$ cat src/rtl/pipe_trace_pkg.sv
`default_nettype none
// ============================================================================
//  Module      : pipe_trace_pkg
//  Description : Shared state encoding and entry-width helper for the
//                pipeline trace capture unit.
//  Revision    : 1.0 - initial release
// ============================================================================
package pipe_trace_pkg;

   // Capture state machine encoding, also exported on the state port
   localparam logic [1:0] c_st_idle     = 2'd0;
   localparam logic [1:0] c_st_pretrig  = 2'd1;
   localparam logic [1:0] c_st_posttrig = 2'd2;
   localparam logic [1:0] c_st_done     = 2'd3;

   // One trace entry is {cycle_stamp, probe bus}
   function automatic int entry_w(input int num_ch, input int ch_w, input int cnt_w);
      return cnt_w + num_ch * ch_w;
   endfunction

endpackage : pipe_trace_pkg
`default_nettype wire

$ cat src/rtl/pipe_trace_capture_ram.sv
`default_nettype none
// ============================================================================
//  Module      : trace_ram
//  Description : DEPTH x WIDTH trace storage, one synchronous write port and
//                one asynchronous read port. Contents are not reset.
//  Revision    : 1.0 - initial release
// ============================================================================
module trace_ram #(
   parameter int DEPTH = 8,
   parameter int WIDTH = 80
) (
   input  logic                     clock,
   input  logic                     wr_en,
   input  logic [$clog2(DEPTH)-1:0] wr_addr,
   input  logic [WIDTH-1:0]         wr_data,
   input  logic [$clog2(DEPTH)-1:0] rd_addr,
   output logic [WIDTH-1:0]         rd_data
);

   logic [WIDTH-1:0] r_mem [DEPTH];

   // Store one entry per enabled write
   always_ff @(posedge clock) begin
      if (wr_en) begin
         r_mem[wr_addr] <= wr_data;
      end
   end

   assign rd_data = r_mem[rd_addr];

endmodule : trace_ram
`default_nettype wire

$ cat src/rtl/pipe_trace_capture.sv
`default_nettype none
// ============================================================================
//  Module      : pipe_trace_capture
//  Description : Samples pipeline probe buses into a circular trace RAM with
//                cycle stamps, stops a fixed number of samples after a
//                trigger, then streams entries out oldest-first.
//  Revision    : 1.0 - initial release
// ============================================================================
module pipe_trace_capture
   import pipe_trace_pkg::*;
#(
   parameter int NUM_CH    = 4,
   parameter int CH_W      = 16,
   parameter int DEPTH     = 8,
   parameter int CNT_W     = 16,
   parameter int POST_TRIG = 3
) (
   input  logic                             clock,
   input  logic                             reset,
   input  logic                             sample_en,
   input  logic [NUM_CH*CH_W-1:0]           probe,
   input  logic                             arm,
   input  logic                             force_trig,
   input  logic [$clog2(NUM_CH)-1:0]        trig_ch,
   input  logic [CH_W-1:0]                  trig_value,
   input  logic [CH_W-1:0]                  trig_mask,
   input  logic                             rd_ready,
   output logic                             rd_valid,
   output logic [CNT_W+NUM_CH*CH_W-1:0]     rd_data,
   output logic [1:0]                       state,
   output logic [$clog2(DEPTH):0]           fill,
   output logic [$clog2(DEPTH)-1:0]         trig_pos
);

   localparam int c_aw = $clog2(DEPTH);
   localparam int c_fw = c_aw + 1;
   localparam int c_ew = entry_w(NUM_CH, CH_W, CNT_W);

   localparam logic [c_fw-1:0] c_depth = c_fw'(DEPTH);
   localparam logic [c_aw-1:0] c_post  = c_aw'(POST_TRIG);

   logic [1:0]       r_state;
   logic [c_aw-1:0]  r_wr_ptr;
   logic [c_fw-1:0]  r_fill;
   logic [c_fw-1:0]  r_rd_cnt;
   logic [c_aw-1:0]  r_post_cnt;
   logic [CNT_W-1:0] r_cycle_cnt;

   logic [CH_W-1:0]  w_trig_data;
   logic             w_match;
   logic             w_trig;
   logic             w_capture;
   logic             w_wr_en;
   logic [c_aw-1:0]  w_rd_addr;
   logic [c_ew-1:0]  w_ram_q;
   logic             w_rd_valid;
   logic [c_fw-1:0]  w_fill_next;

   // Select the channel watched by the trigger comparator
   always_comb begin
      w_trig_data = '0;
      for (int k = 0; k < NUM_CH; k++) begin
         if (int'(trig_ch) == k) begin
            w_trig_data = probe[k*CH_W +: CH_W];
         end
      end
   end

   assign w_match   = ((w_trig_data ^ trig_value) & trig_mask) == '0;
   assign w_trig    = sample_en & (w_match | force_trig);
   assign w_capture = (r_state == c_st_pretrig) || (r_state == c_st_posttrig);
   // arm takes priority, so the sample of an arm cycle is dropped
   assign w_wr_en   = sample_en & w_capture & ~arm;

   // Fill saturates once the circular buffer has wrapped
   assign w_fill_next = (r_fill == c_depth) ? r_fill : r_fill + c_fw'(1);

   // Oldest entry sits fill positions behind the write pointer (mod DEPTH)
   assign w_rd_addr  = r_wr_ptr - r_fill[c_aw-1:0] + r_rd_cnt[c_aw-1:0];
   assign w_rd_valid = (r_state == c_st_done) && (r_rd_cnt != r_fill);

   assign rd_valid = w_rd_valid;
   assign rd_data  = w_rd_valid ? w_ram_q : '0;
   assign state    = r_state;
   assign fill     = r_fill;
   assign trig_pos = (r_state == c_st_done) ? (r_fill[c_aw-1:0] - c_aw'(1) - c_post) : '0;

   // Capture FSM, pointers and free-running cycle stamp
   always_ff @(posedge clock or posedge reset) begin
      if (reset) begin
         r_state     <= c_st_idle;
         r_wr_ptr    <= '0;
         r_fill      <= '0;
         r_rd_cnt    <= '0;
         r_post_cnt  <= '0;
         r_cycle_cnt <= '0;
      end else begin
         r_cycle_cnt <= r_cycle_cnt + CNT_W'(1);
         if (arm) begin
            r_state    <= c_st_pretrig;
            r_wr_ptr   <= '0;
            r_fill     <= '0;
            r_rd_cnt   <= '0;
            r_post_cnt <= '0;
         end else begin
            case (r_state)
               c_st_pretrig: begin
                  if (sample_en) begin
                     r_wr_ptr <= r_wr_ptr + c_aw'(1);
                     r_fill   <= w_fill_next;
                     if (w_trig) begin
                        if (POST_TRIG == 0) begin
                           r_state <= c_st_done;
                        end else begin
                           r_post_cnt <= c_post;
                           r_state    <= c_st_posttrig;
                        end
                     end
                  end
               end
               c_st_posttrig: begin
                  if (sample_en) begin
                     r_wr_ptr   <= r_wr_ptr + c_aw'(1);
                     r_fill     <= w_fill_next;
                     r_post_cnt <= r_post_cnt - c_aw'(1);
                     if (r_post_cnt == c_aw'(1)) begin
                        r_state <= c_st_done;
                     end
                  end
               end
               c_st_done: begin
                  if (w_rd_valid && rd_ready) begin
                     r_rd_cnt <= r_rd_cnt + c_fw'(1);
                  end
               end
               default: ;
            endcase
         end
      end
   end

   trace_ram #(
      .DEPTH (DEPTH),
      .WIDTH (c_ew)
   ) u_trace_ram (
      .clock   (clock),
      .wr_en   (w_wr_en),
      .wr_addr (r_wr_ptr),
      .wr_data ({r_cycle_cnt, probe}),
      .rd_addr (w_rd_addr),
      .rd_data (w_ram_q)
   );

endmodule : pipe_trace_capture
`default_nettype wire
$ cat config.mk
export PLATFORM = ihp-sg13g2
export DESIGN_NAME = pipe_trace_capture
export DESIGN_NICKNAME = d
export VERILOG_FILES = /design/src/rtl/pipe_trace_pkg.sv /design/src/rtl/pipe_trace_capture_ram.sv /design/src/rtl/pipe_trace_capture.sv
export SDC_FILE = /design/constraint.sdc
export NUM_CORES = 1
export LEC_CHECK = 0
export BUFFER_PORTS_ARGS = -buffer_cell sg13g2_buf_4
export CAP_MARGIN = 20
export CORE_ASPECT_RATIO = 1.25
export CORE_MARGIN = 25
export CORE_UTILIZATION = 25
export DETAILED_ROUTE_END_ITERATION = 7
export SLEW_MARGIN = 40
export SYNTH_ARGS = -nofsm -noshare
export SYNTH_HDL_FRONTEND = slang
export SYNTH_HIERARCHICAL = 1
export SYNTH_SLANG_ARGS = --single-unit
$ cat constraint.sdc
create_clock -name clock -period 2.18 [get_ports clock]
set_input_delay 0.436 -clock clock [delete_from_list [all_inputs] [get_ports clock]]
set_output_delay 0.436 -clock clock [all_outputs]
set_load 0.02 [all_outputs]
$ cat ihp-sg13g2_excerpts/config.mk
# Excerpt of ihp-sg13g2/config.mk
# The design's config.mk overrides what is set with ?=.
export DONT_USE_CELLS += \
sg13g2_lgcp_1 \
sg13g2_sighold \
sg13g2_slgcp_1 \
sg13g2_dfrbp_2
export IO_PLACER_V ?= Metal2
export IO_PLACER_H ?= Metal3
export MIN_ROUTING_LAYER    ?= Metal2
export MAX_ROUTING_LAYER    ?= Metal5
$ cat ihp-sg13g2_excerpts/tech.lef
# Excerpt of ihp-sg13g2/lef/sg13g2_tech.lef
LAYER Metal1
  TYPE ROUTING ;
  DIRECTION HORIZONTAL ;
  PITCH 0.42 ;
  WIDTH 0.16 ;
END Metal1
LAYER Metal2
  TYPE ROUTING ;
  DIRECTION VERTICAL ;
  PITCH 0.48 ;
  WIDTH 0.20 ;
END Metal2
LAYER Metal3
  TYPE ROUTING ;
  DIRECTION HORIZONTAL ;
  PITCH 0.42 ;
  WIDTH 0.20 ;
END Metal3
LAYER Metal4
  TYPE ROUTING ;
  DIRECTION VERTICAL ;
  PITCH 0.48 ;
  WIDTH 0.20 ;
END Metal4
LAYER Metal5
  TYPE ROUTING ;
  DIRECTION HORIZONTAL ;
  PITCH 0.42 ;
  WIDTH 0.20 ;
END Metal5
# Excerpt of ihp-sg13g2/lef/sg13g2_stdcell.lef
SITE CoreSite
  CLASS CORE ;
  SIZE 0.48 BY 3.78 ;
END CoreSite
$ cat ihp-sg13g2_excerpts/setRC.tcl
# Excerpt of ihp-sg13g2/setRC.tcl
# Resistance in kohm and capacitance in pF, per um of wire. Final timing uses extracted values instead.
set_layer_rc -layer Metal2 -resistance 2.53519E-03 -capacitance 1.69121E-04
set_layer_rc -layer Metal3 -resistance 1.54329E-03 -capacitance 1.82832E-04
set_layer_rc -layer Metal4 -resistance 6.31424E-04 -capacitance 1.66454E-04
set_layer_rc -layer Metal5 -resistance 6.84051E-04 -capacitance 8.57431E-05
set_wire_rc -signal -resistance 2.07259E-03 -capacitance 1.73072E-04
set_wire_rc -clock -resistance 2.48603E-03 -capacitance 1.44812E-04
$ cat ihp-sg13g2_excerpts/cells.lib
/* Excerpt of the cell library that the flow read, with its values unchanged. Cells: for some kinds
   of gate, the type with the most total area after synthesis (run 1). Some cells of the worst setup
   path after synthesis (run 1) are included. Some of that path's arcs have their delay table, in
   full. Other cells, attributes and tables are omitted. */
/* ihp-sg13g2/lib/sg13g2_stdcell_typ_1p20V_25C.lib */
library (sg13g2_stdcell_typ_1p20V_25C) {
  delay_model : table_lookup;
  capacitive_load_unit (1,pf);
  leakage_power_unit : "1pW";
  time_unit : "1ns";
  voltage_unit : "1V";
  nom_temperature : 25;
  nom_voltage : 1.2;
  operating_conditions (sg13g2_stdcell_typ_1p20V_25C) {
    process : 1;
    temperature : 25;
    voltage : 1.2;
  }
  lu_table_template (TIMING_DELAY_7x7ds1) {
    variable_1 : input_net_transition;
    variable_2 : total_output_net_capacitance;
  }
  cell (sg13g2_and2_1) {
    area : 9.072;
    pin (X) {
      direction : "output";
      function : "(A*B)";
      timing () {
        related_pin : "A";
        timing_sense : positive_unate;
        timing_type : combinational;
        cell_fall (TIMING_DELAY_7x7ds1) {
          index_1 ("0.0186, 0.0966, 0.174, 0.3294, 0.6408, 1.263, 2.5074");
          index_2 ("0.001, 0.0234, 0.039, 0.0648, 0.108, 0.18, 0.3");
          values ( \
            "0.0563805, 0.112298, 0.147222, 0.204624, 0.300712, 0.460432, 0.726591", \
            "0.0899375, 0.147249, 0.182314, 0.239771, 0.335786, 0.49548, 0.761665", \
            "0.110853, 0.169767, 0.205039, 0.262522, 0.358589, 0.518246, 0.784509", \
            "0.140165, 0.202738, 0.237988, 0.295713, 0.391837, 0.551474, 0.817923", \
            "0.17905, 0.249424, 0.284744, 0.342241, 0.438109, 0.597907, 0.863936", \
            "0.227488, 0.309959, 0.347951, 0.405457, 0.50094, 0.660734, 0.925887", \
            "0.285461, 0.388652, 0.430163, 0.490395, 0.588358, 0.747735, 1.01289" \
          );
        }
      }
    }
    pin (A) {
      direction : "input";
      capacitance : 0.00254256;
      rise_capacitance : 0.00254437;
      fall_capacitance : 0.00254074;
    }
    pin (B) {
      direction : "input";
      capacitance : 0.00253612;
      rise_capacitance : 0.0025895;
      fall_capacitance : 0.00248274;
    }
  }
  cell (sg13g2_buf_1) {
    area : 7.2576;
    pin (X) {
      direction : "output";
      function : "A";
      timing () {
        related_pin : "A";
        timing_sense : positive_unate;
        timing_type : combinational;
        cell_rise (TIMING_DELAY_7x7ds1) {
          index_1 ("0.0186, 0.0966, 0.174, 0.3294, 0.6408, 1.263, 2.5074");
          index_2 ("0.001, 0.0234, 0.039, 0.0648, 0.108, 0.18, 0.3");
          values ( \
            "0.0497009, 0.115315, 0.158891, 0.230819, 0.350969, 0.551218, 0.884669", \
            "0.0829743, 0.149228, 0.192875, 0.26469, 0.385024, 0.585176, 0.91895", \
            "0.103788, 0.170779, 0.214343, 0.286279, 0.406452, 0.606907, 0.940268", \
            "0.132908, 0.202704, 0.246186, 0.317797, 0.437829, 0.63809, 0.971759", \
            "0.172056, 0.249008, 0.292117, 0.363637, 0.483223, 0.683356, 1.01661", \
            "0.224761, 0.315172, 0.358203, 0.429152, 0.5489, 0.747993, 1.08054", \
            "0.295565, 0.406667, 0.45348, 0.525325, 0.64542, 0.845755, 1.1786" \
          );
        }
      }
    }
    pin (A) {
      direction : "input";
      capacitance : 0.00226339;
      rise_capacitance : 0.00229273;
      fall_capacitance : 0.00223405;
    }
  }
  cell (sg13g2_buf_16) {
    area : 45.36;
    cell_leakage_power : 1385.39;
    pin (X) {
      direction : "output";
      function : "A";
    }
    pin (A) {
      direction : "input";
      capacitance : 0.0170499;
      rise_capacitance : 0.0173358;
      fall_capacitance : 0.016764;
    }
  }
  cell (sg13g2_dfrbpq_1) {
    area : 48.9888;
    cell_leakage_power : 510.516;
    pin (Q) {
      direction : "output";
      function : "IQ";
      timing () {
        related_pin : "CLK";
        timing_sense : non_unate;
        timing_type : rising_edge;
        cell_rise (TIMING_DELAY_7x7ds1) {
          index_1 ("0.0186, 0.0966, 0.174, 0.3294, 0.6408, 1.263, 2.5074");
          index_2 ("0.001, 0.0234, 0.039, 0.0648, 0.108, 0.18, 0.3");
          values ( \
            "0.156312, 0.221556, 0.264872, 0.336742, 0.456284, 0.655461, 0.98727", \
            "0.193883, 0.259702, 0.303134, 0.374646, 0.494267, 0.693571, 1.02603", \
            "0.219552, 0.28525, 0.328671, 0.400172, 0.519756, 0.718981, 1.05283", \
            "0.258003, 0.323679, 0.367198, 0.438686, 0.558207, 0.75734, 1.0894", \
            "0.313349, 0.378983, 0.422406, 0.494019, 0.613563, 0.812697, 1.14462", \
            "0.389671, 0.455303, 0.498808, 0.570266, 0.689911, 0.889149, 1.22102", \
            "0.492522, 0.55849, 0.601935, 0.673454, 0.793027, 0.992345, 1.32417" \
          );
        }
      }
    }
    pin (CLK) {
      direction : "input";
      capacitance : 0.00276968;
      rise_capacitance : 0.00296935;
      fall_capacitance : 0.00253673;
    }
    pin (D) {
      direction : "input";
      capacitance : 0.00141962;
      rise_capacitance : 0.00140953;
      fall_capacitance : 0.00142972;
    }
    pin (RESET_B) {
      direction : "input";
      capacitance : 0.00508666;
      rise_capacitance : 0.00509659;
      fall_capacitance : 0.00507838;
    }
    ff (IQ,IQN) {
      clear : "RESET_B'";
      clocked_on : "CLK";
      next_state : "D";
    }
  }
  cell (sg13g2_mux2_1) {
    area : 18.144;
    cell_leakage_power : 246.339;
    pin (X) {
      direction : "output";
      function : "(!S*A0)+(S*A1)";
    }
    pin (A0) {
      direction : "input";
      capacitance : 0.00278055;
      rise_capacitance : 0.00282301;
      fall_capacitance : 0.00273808;
    }
    pin (A1) {
      direction : "input";
      capacitance : 0.00288461;
      rise_capacitance : 0.0029269;
      fall_capacitance : 0.00284232;
    }
    pin (S) {
      direction : "input";
      capacitance : 0.00505031;
      rise_capacitance : 0.00509659;
      fall_capacitance : 0.00500403;
    }
  }
}
**The excerpt's cells in the synthesized netlist (run 1)**

Cells by type:

| cell type | count | total area (µm²) |
|---|---|---|
| dfrbpq_1 | 672 | 32920.5 |
| mux2_1 | 758 | 13753.2 |
| buf_16 | 41 | 1859.8 |
| and2_1 | 89 | 807.4 |
| buf_1 | 110 | 798.3 |
| other types (31) | 445 | 9835.5 |
| all cells | 2115 | 59974.6 |

**Slew, load and delay along the worst setup path after synthesis (run 1)**

OpenSTA, ideal clock, no wires.

- Path kind: register to output
- Clock arrival at the launching flip-flop: 0.0000 ns

Arcs:

| cell type | arc | edge in and out | input transition (ns) | load (pF) | cell delay (ns) | output arrival (ns) |
|---|---|---|---|---|---|---|
| dfrbpq_1 | CLK -> Q | rise -> rise | 0.0000 | 0.0223 | 0.2092 | 0.2092 |
| buf_1 | A -> X | rise -> rise | 0.0989 | 0.0290 | 0.1654 | 0.3747 |
| xor2_1 | B -> X | rise -> rise | 0.1264 | 0.0082 | 0.1564 | 0.5311 |
| xor2_1 | B -> X | rise -> rise | 0.0988 | 0.0121 | 0.1716 | 0.7026 |
| o21ai_1 | B1 -> Y | rise -> fall | 0.1345 | 0.0030 | 0.0679 | 0.7705 |
| a21oi_1 | A2 -> Y | fall -> rise | 0.0508 | 0.0051 | 0.0911 | 0.8616 |
| xnor2_1 | B -> Y | rise -> rise | 0.0719 | 0.0027 | 0.0952 | 0.9568 |
| buf_2 | A -> X | rise -> rise | 0.0611 | 0.0174 | 0.1018 | 1.0586 |
| buf_8 | A -> X | rise -> rise | 0.0482 | 0.0697 | 0.0973 | 1.1558 |
| buf_8 | A -> X | rise -> rise | 0.0486 | 0.0983 | 0.1087 | 1.2646 |
| mux4_1 | S0 -> X | rise -> fall | 0.0623 | 0.0028 | 0.2237 | 1.4882 |
| mux2_1 | A1 -> X | fall -> fall | 0.0381 | 0.0025 | 0.1101 | 1.5983 |
| and2_1 | A -> X | fall -> fall | 0.0344 | 0.0200 | 0.1108 | 1.7091 |

- Arrival: 1.7091 ns
- Data required time: 1.7440 ns
- Slack: 0.0349 ns

==> results of run 1 <==
-- power by group through the flow --
stage / sequential (mW) / clock (mW) / combinational [mW]
floorplan: 19.7 / 0 / 5.29
global placement: 19.9 / 0 / 6.95
detailed placement: 20.0 / 0 / 6.97
CTS: 19.8 / 11.6 / 7.34
global route: 20.0 / 12.1 / 7.84
finish: 19.8 / 11.5 / 7.36
-- final cells by class --
| class | instances | area (um2) | area share, % |
|---|---|---|---|
| Inverter | 11 | 59.88 | 0.08158 |
| Timing Repair Buffer | 548 | 7613 | 10.37 |
| Sequential cell | 672 | 32920 | 44.86 |
| Clock buffer | 115 | 5195 | 7.078 |
| Tie cell | 640 | 4645 | 6.329 |
| Multi-Input combinational cell | 1205 | 22960 | 31.28 |
-- state kept, by name, summed over array words and instances, names as in the netlist --
name and cells:
r_post_cnt 3, r_cycle_cnt 16, state 2, r_wr_ptr 3, u_trace_ram/r_mem 640, r_rd_cnt 4, fill 4
-- how the worst max path moves through the flow --
stage,to,cells past startpoint
2_1_floorplan,rd_data[0],12
3_3_place_gp,rd_data[35],12
3_5_place_dp,rd_data[64],11
4_1_cts,rd_data[29],13
5_1_grt,rd_data[29],13
6_report,rd_data[14],13
-- routing by layer --
metal	share of wire, %	wire [um]	vias to the layer above
Metal1	-	-	9910
Metal2	48	60210	8384
Metal3	52	65550	90
Metal4	0.52	654	0
Metal5	0	0	-
-- cells in the final DEF (no fill, tap or decap), types with 4 or more instances in the layout --
master | synthesis | final
a21oi_1 | 8 | 8
a22oi_1 | 10 | 10
and2_1 | 89 | 82
and2_2 | 1 | 8
and4_1 | 4 | 4
buf_1 | 110 | 169
buf_16 | 41 | 134
buf_2 | 21 | 64
buf_4 | 2 | 227
buf_8 | 52 | 69
dfrbpq_1 | 672 | 670
inv_1 | 11 | 11
mux2_1 | 758 | 732
mux2_2 | 0 | 26
mux4_1 | 162 | 162
nand2_1 | 22 | 22
nand2b_1 | 11 | 11
nand3_1 | 12 | 12
nand4_1 | 7 | 7
nor2_1 | 17 | 16
nor2_2 | 6 | 7
nor2b_1 | 7 | 7
nor3_1 | 6 | 6
o21ai_1 | 9 | 9
tiehi | 1 | 640
xnor2_1 | 18 | 18
xor2_1 | 41 | 41
-- what timing repair did --
action,CTS,global route
resized for setup,79,33
pin swaps,3,6
setup buffers,17,5
setup endpoints to repair,81,81
-- kinds of logic (layout without fill, tap and decap cells) --
| family | count (synthesis) | count (layout) | share of synthesized area (%) |
|---|---|---|---|
| xor+xnor | 59 | 59 | 1.428 |
| flops | 672 | 672 | 54.89 |
| simple gates | 197 | 197 | 3.019 |
| compound gates | 29 | 29 | 0.4834 |
| other cells | 1 | 640 | 0.01210 |
| buf+inv | 237 | 674 | 6.943 |
| mux | 920 | 920 | 33.22 |
-- metrics by stage --
stage / instance area, um2 / worst slack, ns
CTS: 73170 / -0.5388
floorplan: 64610 / 0.03490
finish: 73390 / -0.3765
global placement: 67350 / -0.2255
global route: 73390 / -0.6066
detailed placement: 67350 / -0.1768
==> flow_summary.toml, run 1 <==
[power]
power.internal_mw = 31.68
seq_power_share_pct = 51.3
comb_power_share_pct = 19.0
p_per_area_mw_per_mm2 = 527.2
pwr-share-clk_pct = 29.7
p_leak_nw = 10850
power_mw = 38.69
ir_worst_vdd_mv = 16.37
switching_share_pct = 18.10
p_sw_mw = 7.001

[clocking]
cts.sinks = 672
cts_tree = "done"
cts_buffer_depth = 3
root_buffer = "buf_16"
clock_latency_ns = 0.34
cts_buffers = 102
cts_hold_buf = 0
h-tree-depth = 4
cts.clk_slew.worst_paths_ns = 0.02

[floorplan]
core_mm2 = 0.2380
start_util_pct = 25.20
io_pins = 194
die_height_um = 597.6
n_tap_cell = 0
die_area_mm2 = 0.2917
rows = 144
die_x_um = 488.1

[finish]
finalNetCount = 3284
antenna_cells = 0
num-fill-cells = 14950
utilization_pct = 30.84
syn2layout_area_growth_pct = 22.37
final_layout_size_suffix_gt1_share_pct = 16.99
layout.cells.non_filler = 3191

[logic_synthesis]
yosysMostFrequentCell = "mux2_1"
syn_area_mm2 = 0.05997
ys_ff_latch = 672
synth_common_cells = "mux2_1 (758), dfrbpq_1 (672), mux4_1 (162)"
ys_warn_count = 4
avgSynthCellArea_um2 = 28.36
ys_types = 36
synthTopCellsByArea = "dfrbpq_1 (55%), mux2_1 (23%), mux4_1 (10%), buf_16 (3.1%), buf_8 (2.0%)"
netlist.area_leader.share_pct = 54.89
synth_top_area_cell = "dfrbpq_1"
synth_ff_type = "dfrbpq_1"
seq_area_frac_synth_pct = 54.89
syn_inst = 2115

[route]
num_vias = 18380
first_pass_iters = 4
via_per_inst = 5.761
wl_um = 126400
route.antenna.remaining_nets = 0
drt_iter0_drc = 590
wl_per_cell_um = 39.62
route.detailed.drc = 0

[setup_path]
rr_worst_depth = 8
cp_slowest_cell = "mux4_1"
startpoint = "fill[1]"
critical-path-top-delay-family = "buffers and inverters"
max_stage_delay_ns = 0.23
cp.arrival_ns = 2.12
start_kind = "register"
required_ns = 1.74
cp_cell_sequence = "buf_1 -> nor2b_1 -> o21ai_1 -> xnor2_1 -> xnor2_1 -> buf_8 -> buf_16 -> buf_16 -> buf_8 -> mux4_1 -> mux2_1 -> and2_1 -> buf_4"
critPathMaxFanout = 8
r2r-start = "state[1]"
r2r_slack_ns = 0.23
path_buf_inv = 6
critPathCaptureType = "output pin"
crit-reg2reg-capture = "u_trace_ram/r_mem[2][36]"
critPathKind = "register to output pin"

[sta]
slew_headroom_pct = 85.19
rsz0062_at_grt = "true"
finalWorstSetupSlack_ns = -0.3765
hold_ws_ns = 0.2770
worst_pin_slew_ns = 0.3712
finalCritPeriodShare_pct = 117.3
clock.fmax_mhz = 391.2
hold_viol = 0
report.final.slew_viol_count = 0
setup_tns_ns = -25.55
finClkSkew_ns = 0.01002
fin_crit_ns = 2.557
setup_viol = 80
drv_fanout = 1

[global_route]
top_usage_layer = "Metal2"
globalRoutemetal4Util_pct = 0
antenna_found_initial = 3
grtUsagemetal3_pct = 10.51
grt_pass1_vias = 20990
grt_overflow = 0
grt_pass1_wl_um = 179600
grt_use_total_pct = 5.551
grt_max_degree = 17
grt_use_metal2_pct = 11.74

[placed_design]
place.gp.congestion = 0.5234
placedCellCount = 3064
place_hpwl_um = 96880
io_buffers = 193

[min_path]
hold_end = "r_cycle_cnt[15]"
holdCritPathClass = "register to register"
holdPathStages = 1
hold_start = "r_cycle_cnt[15]"

[status]
violations = "max-fanout violations, negative setup slack"
status = "finished with violations"

[flow_run]
maxCapViolations = 0
(Power assumes the default switching activity.)
==> run 2, diff against run 1 <==
Settings changed: SKIP_CTS_REPAIR_TIMING from default to 1.
==> run 2 against run 1 <==
The flow still finishes with violations (max-fanout violations, negative setup slack). First-iteration DRC count rose by 5.6%. Combinational power barely moved. Die area did not move. Sequential power barely moved. Clock-buffer cell count did not move. Total power barely moved. Worst setup slack got worse by 0.036 ns. Non-clock buffer count did not move. Routed wire length fell by 0.10%. Via count fell by 0.21%. Cell area barely moved. Register-to-register slack barely moved. Critical path type unchanged.
==> flow_summary.toml, run 2 (synthesis gave the netlist of run 1 again) <==
[setup_path]
critPathKind = "register to output pin"
cp.depth = 13
cp_slowest_cell = "mux4_1"
critical-path-top-delay-family = "buffers and inverters"
r2r-start = "state[1]"
r2r_slack_ns = 0.23
critPathCaptureType = "output pin"
rr_worst_depth = 8
cp_cell_sequence = "xor2_1 -> xor2_1 -> o21ai_1 -> a21oi_1 -> xnor2_1 -> buf_8 -> buf_16 -> buf_1 -> mux4_1 -> mux2_1 -> buf_4 -> and2_1 -> buf_4"
start_kind = "register"
max_stage_delay_ns = 0.24
path_buf_inv = 5
required_ns = 1.74
startpoint = "r_rd_cnt[1]"
cp.arrival_ns = 2.16
critPathMaxFanout = 8

[route]
route.antenna.remaining_nets = 0
wl_per_cell_um = 39.58
drt_iter0_drc = 623
route.detailed.drc = 0
via_per_inst = 5.749
num_vias = 18350
first_pass_iters = 4
wl_um = 126300

[flow_run]
maxCapViolations = 0

[power]
power.internal_mw = 31.70
ir_worst_vdd_mv = 16.76
switching_share_pct = 18.11
p_per_area_mw_per_mm2 = 527.8
pwr-share-clk_pct = 29.7
power_mw = 38.72
p_leak_nw = 10850
seq_power_share_pct = 51.2
p_sw_mw = 7.013
comb_power_share_pct = 19.1

[global_route]
grt_pass1_wl_um = 179200
grt_pass1_vias = 20940
grt_max_degree = 17
antenna_found_initial = 3
grt_use_total_pct = 5.540
grt_overflow = 0

[placed_design]
io_buffers = 193
placedCellCount = 3064
place_hpwl_um = 96880
place.gp.congestion = 0.5234

[clocking]
cts_buffer_depth = 3
cts.clk_slew.worst_paths_ns = 0.02
cts_buffers = 102
root_buffer = "buf_16"
h-tree-depth = 4
cts_tree = "done"
cts.sinks = 672
clock_latency_ns = 0.35

[finish]
utilization_pct = 30.83
layout.cells.non_filler = 3191
finalNetCount = 3284
largest_register_ffs = 640
final_cell_mix = "mux2_1 (732), dfrbpq_1 (670), tiehi (640), buf_4 (224), buf_1 (174)"
final_common_cell = "mux2_1"
top_regs = "u_trace_ram/r_mem (640), r_cycle_cnt (16)"
syn2layout_area_growth_pct = 22.34
regMostFlops = "u_trace_ram/r_mem"
antenna_cells = 0
final_layout_size_suffix_gt1_share_pct = 16.83

[floorplan]
start_util_pct = 25.20
core_mm2 = 0.2380
rows = 144
die_x_um = 488.1
io_pins = 194
n_tap_cell = 0
die_height_um = 597.6
die_area_mm2 = 0.2917

[min_path]
holdPathStages = 1
holdCritPathClass = "register to register"
hold_start = "r_cycle_cnt[15]"

[sta]
slew_headroom_pct = 84.75
hold_viol = 0
report.final.slew_viol_count = 0
worst_pin_slew_ns = 0.3824
fin_crit_ns = 2.592
drv_fanout = 1
finalCritPeriodShare_pct = 118.9
finClkSkew_ns = 0.009616
rsz0062_at_grt = "true"
setup_viol = 80
clock.fmax_mhz = 385.7
finalWorstSetupSlack_ns = -0.4124

[status]
violations = "max-fanout violations, negative setup slack"
status = "finished with violations"
-- run 2: cell count changes in the layout (fill, tap and decap cells not counted) --
| cell | previous run | this run |
|---|---|---|
| and2_2 | 8 | 9 |
| nor4_2 | 1 | 0 |
| and2_1 | 82 | 81 |
| buf_8 | 69 | 70 |
| buf_1 | 169 | 174 |
| nor4_1 | 3 | 4 |
| buf_2 | 64 | 61 |
| buf_4 | 227 | 224 |
-- run 2: stage by stage --
stage	cell area [um2]	TNS [ns]	setup slack [ns]	hold slack [ns]
2_1_floorplan	64610	0	0.03490	0.2582
3_3_place_gp	67350	-13.17	-0.2255	0.2700
3_5_place_dp	67350	-8.598	-0.1768	0.2773
4_1_cts	72540	-45.94	-0.6377	0.2443
5_1_grt	73370	-44.86	-0.6288	0.2698
6_report	73370	-28.05	-0.4124	0.2775
-- run 2: final cells by class --
class	count	area [um2]
Multi-Input combinational cell	1205	22950
Timing Repair Buffer	548	7602
Clock buffer	115	5195
Fill cell	14960	164600
Inverter	11	59.88
Sequential cell	672	32920
Tie cell	640	4645
-- run 2: path summary, 6_finish.rpt --
| check | to |
|---|---|
| min | r_cycle_cnt[15] |
| max reg2reg | u_trace_ram/r_mem[2][36] |
| min reg2reg | r_cycle_cnt[15] |
| max | rd_data[49] |
| min in group asynchronous | r_cycle_cnt[5] |
| max in group asynchronous | r_cycle_cnt[2] |
-- run 2: power by group through the flow --
stage / sequential [mW] / combinational (mW) / clock, mW
after floorplan: 19.7 / 5.29 / 0
after global placement: 19.9 / 6.95 / 0
after detailed placement: 20.0 / 6.97 / 0
after CTS: 19.8 / 7.01 / 11.6
after global routing: 20.0 / 7.87 / 12.1
final: 19.8 / 7.39 / 11.5
-- run 2: routing by layer --
metal,wire length (um),track usage (%),up-vias
Metal1,-,-,9899
Metal2,60290,11.68,8369
Metal3,65520,10.52,77
Metal4,484,0,0
Metal5,0,0,-
==> run 3, diff against run 2 <==
Settings changed: CELL_PAD_IN_SITES_DETAIL_PLACEMENT from default to 1, CELL_PAD_IN_SITES_GLOBAL_PLACEMENT from default to 2, PLACE_DENSITY_LB_ADDON from default to 0.1.
==> run 3 against run 2 <==
The flow still finishes with violations (max-fanout violations, negative setup slack). Non-clock buffer count up 15. Worst setup slack better by 0.031 ns. Clock-buffer cell count down 2. Clock power about the same. Routed wire length up 15%. Flip-flop and latch count unchanged. Via count up 2.0%. Fmax up 1.2%. Clock skew down 0.0043 ns. Die area unchanged. Critical path type unchanged. Critical endpoint is now rd_data[23]. Largest power group unchanged. Highest routed layer is now Metal5.
==> flow_summary.toml, run 3 (synthesis gave the netlist of run 1 again) <==
[sta]
worst_pin_slew_ns = 0.3769
setup_viol = 80
finalWorstSetupSlack_ns = -0.3815
drv_fanout = 1
slew_headroom_pct = 84.97
fin_crit_ns = 2.561
finClkSkew_ns = 0.005349
report.final.slew_viol_count = 0
rsz0062_at_grt = "true"
finalCritPeriodShare_pct = 117.5
setup_tns_ns = -26.15
hold_viol = 0
clock.fmax_mhz = 390.4

[setup_path]
start_kind = "register"
startpoint = "fill[1]"
r2r-start = "state[0]"
rr_worst_depth = 8
cp_slowest_cell = "mux4_1"
required_ns = 1.74
cp_cell_sequence = "xor2_1 -> xor2_1 -> o21ai_1 -> a21oi_1 -> xnor2_1 -> buf_8 -> buf_16 -> buf_16 -> buf_16 -> buf_8 -> mux4_1 -> mux2_2 -> and2_1 -> buf_4"
crit-reg2reg-capture = "u_trace_ram/r_mem[2][0]"
setup.worst_path.end = "rd_data[23]"
crit_top_cell = "buf_16"
cp.arrival_ns = 2.13
max_stage_delay_ns = 0.21
r2r_slack_ns = 0.33
critPathCaptureType = "output pin"
critPathKind = "register to output pin"
critPathMaxFanout = 8

[placed_design]
io_buffers = 193
place.gp.congestion = 0.5200
placedCellCount = 3073
place_hpwl_um = 111000

[finish]
final_cell_mix = "mux2_1 (733), dfrbpq_1 (670), tiehi (640), buf_4 (224), buf_1 (176)"
final_layout_size_suffix_gt1_share_pct = 17.35
num-fill-cells = 15740
regMostFlops = "u_trace_ram/r_mem"
largest_register_ffs = 640
layout.cells.non_filler = 3204
top_regs = "u_trace_ram/r_mem (640), r_cycle_cnt (16)"
antenna_cells = 0
finalNetCount = 3298
syn2layout_area_growth_pct = 22.98
final_common_cell = "mux2_1"

[power]
p_per_area_mw_per_mm2 = 529.4
ir_worst_vdd_mv = 5.198
p_leak_nw = 10620

[route]
wl_metal2_um = 73750
wl_um = 145200
wl_per_cell_um = 45.33
wl_metal3_um = 70850
drt_iter0_drc = 541
route.antenna.remaining_nets = 0
via_per_inst = 5.842
route.detailed.drc = 0
wl_metal4_um = 644
highest_layer = "Metal5"
first_pass_iters = 4
num_vias = 18720

[global_route]
grt_pass1_wl_um = 203400
antenna_found_initial = 3
grt_pass1_vias = 22220
grt_max_degree = 17
grt_overflow = 0
grt_use_total_pct = 6.428

[min_path]
holdCritPathClass = "register to register"
holdPathStages = 1

[clocking]
h-tree-depth = 4
root_buffer = "buf_16"
cts.clk_slew.worst_paths_ns = 0.03
cts.sinks = 672
cts_tree = "done"
cts_buffers = 101
cts_buffer_depth = 3
clock_latency_ns = 0.36

[floorplan]
die_area_mm2 = 0.2917
die_x_um = 488.1
n_tap_cell = 0
die_height_um = 597.6
start_util_pct = 25.20
rows = 144
core_mm2 = 0.2380
io_pins = 194

[status]
violations = "max-fanout violations, negative setup slack"
status = "finished with violations"

[flow_run]
maxCapViolations = 0
run 3: power by group:
part           total [mW]  switching, mW  internal [mW]
Sequential           19.8          0.639           19.2
Clock                11.5           4.01           7.52
Combinational        7.66           2.60           5.06
run 3: worst max-delay path, delay by kind of cell, from the launching register on:
family	cells	cell delay, ns
multiplexers	2	0.36
flip-flops	1	0.19
XOR/XNOR	3	0.45
AND/OR/NAND/NOR	1	0.08
AO/OA/AOI/OAI	2	0.18
buffers and inverters	6	0.52
run 3: area by class of cell:
cell class                 instances  area, um2  area share (%)
sequential                       672      32920           44.64
multi-input combinational       1205      22960           31.13
timing repair buffer             563       8040           10.90
clock buffer                     113       5126           6.949
tie                              640       4645           6.297
inverter                          11      59.88         0.08118
run 3: how the worst min path moves through the flow:
stage,slack [ns],start,endpoint
after floorplan,0.26,r_cycle_cnt[15],r_cycle_cnt[15]
after global placement,0.28,r_cycle_cnt[15],r_cycle_cnt[15]
after detailed placement,0.27,r_cycle_cnt[15],r_cycle_cnt[15]
after CTS,0.20,sample_en,state[1]
after global routing,0.22,sample_en,state[1]
final,0.28,r_cycle_cnt[15],r_cycle_cnt[15]
run 3: metrics by stage:
step	utilization (%)	hold slack [ns]	cell area [um2]	setup WS [ns]	power [mW]
after detailed placement	28.49	0.2743	67800	-0.9646	27.36
after CTS	30.64	0.2037	72930	-1.473	39.02
after global routing	30.99	0.2216	73760	-0.6749	40.44
after floorplan	-	0.2582	64610	0.03490	25.01
final	30.99	0.2783	73760	-0.3815	39.05
after global placement	28.48	0.2769	67790	-0.1606	27.30
run 3: layer usage:
layer / vias to the layer above / GRT usage (%)
Metal2: 8745 / 14.35
Metal3: 51 / 11.55
Metal4: 2 / 0
Metal5: - / 0
Metal1: 9919 / -
